[src/rtl/lcd_scan_writer.sv]
// lcd_scan_writer: sweeps generator addresses and streams RGB565 words to an 8080 panel.
// Define LCD_WINDOW_EN to prefix each frame with a full-panel column/page window.
module lcd_scan_writer #(
  parameter int WIDTH = 240,
  parameter int HEIGHT = 320,
  parameter int PIXEL_LATENCY = 2,
  parameter int INIT_CYCLES = 16
) (
  input  logic        clock,
  input  logic        globalReset,
  input  logic        enable,
  input  logic [15:0] pixelData,
  output logic [9:0]  xAddLCD,
  output logic [8:0]  yAddLCD,
  output logic        LCD_CS_n,
  output logic        LCD_RS,
  output logic        LCD_WR_n,
  output logic        LCD_RD_n,
  output logic [15:0] LCD_DATA,
  output logic        frameDone
);
  localparam int CW = $clog2(INIT_CYCLES + 8);
  localparam logic [9:0] X_LAST = 10'(WIDTH - 1);
  localparam logic [8:0] Y_LAST = 9'(HEIGHT - 1);
`ifdef LCD_WINDOW_EN
  localparam int NCMD = 11;
  localparam logic [15:0] XW = 16'(WIDTH - 1);
  localparam logic [15:0] YW = 16'(HEIGHT - 1);
`else
  localparam int NCMD = 1;
`endif
  localparam logic [3:0] CMD_LAST = 4'(NCMD - 1);

  typedef enum logic [2:0] {
    INIT, IDLE, CMD, ADDR, WR_LO, WR_HI
  } state_t;

  state_t        state;
  logic [CW-1:0] cnt;
  logic [3:0]    cmdIdx;
  logic          cmdPhase;
  logic [16:0]   cmdWord;

  // {RS, data} of the command-list word at cmdIdx
  always_comb begin
    cmdWord = {1'b0, 16'h002C};
`ifdef LCD_WINDOW_EN
    case (cmdIdx)
      4'd0:       cmdWord = {1'b0, 16'h002A};
      4'd1, 4'd2: cmdWord = {1'b1, 16'h0000};
      4'd3:       cmdWord = {1'b1, 8'h00, XW[15:8]};
      4'd4:       cmdWord = {1'b1, 8'h00, XW[7:0]};
      4'd5:       cmdWord = {1'b0, 16'h002B};
      4'd6, 4'd7: cmdWord = {1'b1, 16'h0000};
      4'd8:       cmdWord = {1'b1, 8'h00, YW[15:8]};
      4'd9:       cmdWord = {1'b1, 8'h00, YW[7:0]};
      default:    cmdWord = {1'b0, 16'h002C};
    endcase
`endif
  end

  assign LCD_RD_n = 1'b1;

  always_ff @(posedge clock) begin
    if (!globalReset) begin
      state     <= INIT;
      cnt       <= '0;
      cmdIdx    <= '0;
      cmdPhase  <= 1'b0;
      xAddLCD   <= '0;
      yAddLCD   <= '0;
      LCD_DATA  <= '0;
      LCD_CS_n  <= 1'b1;
      LCD_RS    <= 1'b1;
      LCD_WR_n  <= 1'b1;
      frameDone <= 1'b0;
    end else begin
      frameDone <= 1'b0;
      case (state)
        INIT: begin
          if (cnt == CW'(INIT_CYCLES - 1)) begin
            cnt   <= '0;
            state <= IDLE;
          end else begin
            cnt <= cnt + CW'(1);
          end
        end
        IDLE: begin
          LCD_CS_n <= ~enable;
          if (enable) begin
            cmdIdx   <= '0;
            cmdPhase <= 1'b0;
            state    <= CMD;
          end
        end
        CMD: begin
          if (!cmdPhase) begin
            LCD_DATA <= cmdWord[15:0];
            LCD_RS   <= cmdWord[16];
            LCD_WR_n <= 1'b0;
            cmdPhase <= 1'b1;
          end else begin
            LCD_WR_n <= 1'b1;
            cmdPhase <= 1'b0;
            if (cmdIdx == CMD_LAST) begin
              xAddLCD <= '0;
              yAddLCD <= '0;
              cnt     <= '0;
              state   <= ADDR;
            end else begin
              cmdIdx <= cmdIdx + 4'd1;
            end
          end
        end
        ADDR: begin
          if (cnt == CW'(PIXEL_LATENCY - 1)) begin
            cnt   <= '0;
            state <= WR_LO;
          end else begin
            cnt <= cnt + CW'(1);
          end
        end
        WR_LO: begin
          LCD_DATA <= pixelData;
          LCD_RS   <= 1'b1;
          LCD_WR_n <= 1'b0;
          state    <= WR_HI;
        end
        WR_HI: begin
          LCD_WR_n <= 1'b1;
          if (xAddLCD != X_LAST) begin
            xAddLCD <= xAddLCD + 10'd1;
            state   <= ADDR;
          end else if (yAddLCD != Y_LAST) begin
            xAddLCD <= '0;
            yAddLCD <= yAddLCD + 9'd1;
            state   <= ADDR;
          end else begin
            xAddLCD   <= '0;
            yAddLCD   <= '0;
            frameDone <= 1'b1;
            LCD_CS_n  <= 1'b1;
            state     <= IDLE;
          end
        end
        default: state <= INIT;
      endcase
    end
  end
endmodule

[config.mk]
export PLATFORM = asap7
export DESIGN_NAME = lcd_scan_writer
export DESIGN_NICKNAME = d
export VERILOG_FILES = /design/src/rtl/lcd_scan_writer.sv
export SDC_FILE = /design/constraint.sdc
export NUM_CORES = 1
export LEC_CHECK = 0
export ABC_CLOCK_PERIOD_IN_PS = 230
export BUFFER_PORTS_ARGS = -buffer_cell BUFx2_ASAP7_75t_R
export CAP_MARGIN = 20
export CORE_UTILIZATION = 40
export CORNER = BC
export DETAILED_ROUTE_END_ITERATION = 8
export HOLD_SLACK_MARGIN = 3.0
export PLACE_DENSITY = 0.71
export SLEW_MARGIN = 15
export SYNTH_ARGS = -nofsm -noshare
export SYNTH_HDL_FRONTEND = slang
export SYNTH_SLANG_ARGS = --single-unit
[constraint.sdc]
# times in ps, capacitances in fF
create_clock -name clock -period 230 [get_ports clock]
set_input_delay 11.5 -clock clock [delete_from_list [all_inputs] [get_ports clock]]
set_output_delay 11.5 -clock clock [all_outputs]
set_load 1 [all_outputs]
==> results.sh <==
export IMPL_fill_cells=489
export IMPL_coreArea_sq_um=97.1
export IMPL_worst_slew_pin_slew_ps=58.4
export IMPL_drt_iter0_drc=29
export IMPL_skew_ps=5.20
export IMPL_clock_sinks=52
export IMPL_power_density_nw_per_um2=18400
export IMPL_multi_input_area_sq_um=21.4
export IMPL_yosysSeqAreaShare_pct=37.5
export IMPL_finish_net_count=454
export IMPL_antenna_left=0
export IMPL_worst_path_max_delay_cell="DFFHQNx1"
export IMPL_reg2reg_slack_ps=17
export IMPL_rsz0062_at_grt="false"
export IMPL_fp_dieW_microns=12.1
export IMPL_ys_warn_count=1
export IMPL_grt_pass1_wl_microns=1360
export IMPL_clkLatencyLatePin_ps=45
export IMPL_startpoint_type="flop"
export IMPL_wl_per_cell_microns=1.59
export IMPL_fin_crit_ps=213
export IMPL_io_buffers=57
export IMPL_yosys_area_share_adder_pct=0
export IMPL_worstHoldStart="enable"
export IMPL_die_h_microns=12.1
export IMPL_drive_above_1_share_pct=42.9
export IMPL_path_class="flop to flop"
export IMPL_grt_start_max_net_pins=22
export IMPL_synth_comb_area_leader="simple AND/OR/NAND/NOR gates"
export IMPL_holdPathEnd="LCD_CS_n"
export IMPL_p_total_uw=920
export IMPL_setup_tns_ps=0
export IMPL_leakage_nw=32.6
export IMPL_pin_count=59
export IMPL_place_gp_congestion=0.524
export IMPL_die_area_sq_um=145
export IMPL_r2r_cells=6
export IMPL_synthArstFlopShare_pct=0
export IMPL_slew_headroom_pct=81.7
export IMPL_netlist_area_sq_um=40.4
export IMPL_vias=3243
export IMPL_cts_resized_gates=0
export IMPL_drv_cap=0
export IMPL_period_share_pct=92.5
export IMPL_grtUsageTotal_pct=6.83
export IMPL_h_tree_depth=2
export IMPL_syn_inst=339
export IMPL_synth_main_ff_cell="DFFHQNx1"
export IMPL_arrival_ps=256
export IMPL_cts_buffers=5
export IMPL_r2r_start="cmdIdx[1]"
export IMPL_first_global_vias=3020
export IMPL_synth_compound_area_share_pct=23.3
export IMPL_cts_tree="built"
export IMPL_peakVddDrop_mv=5.91
export IMPL_detailed_place_area_sq_um=46.5
export IMPL_wl_microns=809
export IMPL_crit_fanout=13
export IMPL_area_growth_pct=23.4
export IMPL_cts_max_path_buffers=2
export IMPL_synthXorXnorAreaFrac_pct=1.59
export IMPL_required_ps=273
export IMPL_holdWs_ps=11.3
export IMPL_final_cell_mix="BUFx2, INVx1, DFFHQNx1, OA21x2, NOR2x1"
export IMPL_layout_commonest_cell="BUFx2"
export IMPL_outcome="finished clean"
export IMPL_synth_simple_area_share_pct=28.0
export IMPL_finalInstanceArea_sq_um=49.9
export IMPL_via_per_inst=6.38
export IMPL_dr_pass1_iters=4
export IMPL_setup_viol=0
export IMPL_path_clk_slew_ps=37
export IMPL_synth_nets=358
export IMPL_final_seq_area_sq_um=15.2
export IMPL_slew_viol_final=0
export IMPL_diodes=0
export IMPL_cp_end_kind="flop"
export IMPL_avgSynthCellArea_sq_um=0.119
export IMPL_drc=0
export IMPL_cts_root_buffer="BUFx2"
export IMPL_cp_cell_sequence="AND4x2, AND5x2, AOI21x1, BUFx3, AO21x1, AO32x1"
export IMPL_placementRows=36
export IMPL_holdPathStages=4
export IMPL_ys_ff_latch=52
export IMPL_finalHoldViolCount=0
export IMPL_hp_class="input pin to flop"
export IMPL_grt_overflow_total=0
export IMPL_hpwl_microns=574
export IMPL_cpPeakStageDelay_ps=51
export IMPL_post_place_ws_ps=17.0
export IMPL_synth_cell_types=32
export IMPL_timing_final_ws_setup_ps=17.3
export IMPL_rr_endpoint="yAddLCD[6]"
export IMPL_max_freq_mhz=4700
export IMPL_start_util_pct=41.6
==> logic make-up after synthesis <==
family	count (synthesis)
and+or+nand+nor	121
buffers and inverters	73
DFF	52
xor gates and xnor gates	4
other	1
AOI/OAI and AO/OA	88
==> power breakdown <==
group | total (mW) | internal [mW] | switching [mW]
Clock | 0.160 | 0.0402 | 0.120
Sequential | 0.423 | 0.393 | 0.0298
Combinational | 0.337 | 0.154 | 0.183
==> critical path: cells and delay by family, from the launching register on <==
family	cells	cell delay [ps]
compound gates	3	55
buf+inv	1	26
flops	1	51
simple gates	2	77
==> synthesized netlist by cell type, types with 2 or more instances <==
library cell	number	share of area, %
AND2x2	13	2.8
AND3x1	17	3.7
AND3x2	2	0.51
AND4x1	11	2.8
AND5x1	2	0.58
AO21x1	14	3.0
AO32x1	5	1.4
AOI21x1	4	1.2
BUFx2	13	2.3
DFFHQNx1	52	38
INVx1	57	6.2
NAND2x1	20	4.3
NOR2x1	22	4.8
OA211x2	11	3.2
OA21x2	34	8.6
OAI21x1	18	5.2
OR2x2	8	1.7
OR3x1	16	3.5
OR4x1	4	1.0
OR5x1	2	0.58
XNOR2x2	3	1.2
==> per-stage QoR <==
step,cells,util (%)
floorplan,339,-
global placement,465,47.9
detailed placement,465,47.9
CTS,508,51.4
global route,508,51.4
finish,508,51.4
==> metal layers <==
| metal | up-vias | global-route usage [%] | share of wire (%) | wire length, microns |
|---|---|---|---|---|
| M1 | 1328 | - | - | - |
| M2 | 1720 | 16.7 | 43 | 348 |
| M3 | 172 | 13.1 | 45 | 368 |
| M4 | 23 | 2.34 | 9.9 | 80 |
| M5 | 0 | 1.12 | 1.6 | 13 |
| M6 | 0 | 0 | 0 | 0 |
| M7 | - | 0 | 0 | 0 |
==> timing repair <==
item / CTS / global route
setup buffers: 0 / 0
endpoints found under the hold margin: 23 / 0
hold buffers: 35 / 0
==> final cells by class <==
class	count	share of cell area [%]
Clock buffer	5	0.731
Clock inverter	3	0.935
Inverter	58	5.20
Multi-Input combinational cell	213	42.9
Sequential cell	52	30.4
Tap cell	72	4.21
Tie cell	1	0.0877
Timing Repair Buffer	104	15.5
==> flip-flops by register name (all words and copies together), names as in the netlist, 3 cells and up <==
register,cells
LCD_DATA,16
xAddLCD,10
yAddLCD,9
cnt,5
cmdIdx,4
state,3
==> worst max path at each step <==
stage	startpoint	slack, ps	to	depth (start not counted)
after global routing	cmdIdx[1]	10	yAddLCD[5]	6
final	cmdIdx[1]	17	yAddLCD[6]	6
after floorplan	cmdIdx[0]	27	yAddLCD[7]	6
after CTS	cmdIdx[1]	19	yAddLCD[6]	6
after global placement	cmdIdx[1]	22	yAddLCD[6]	6
after detailed placement	cmdIdx[1]	17	yAddLCD[6]	6
(Power assumes the default switching activity.)
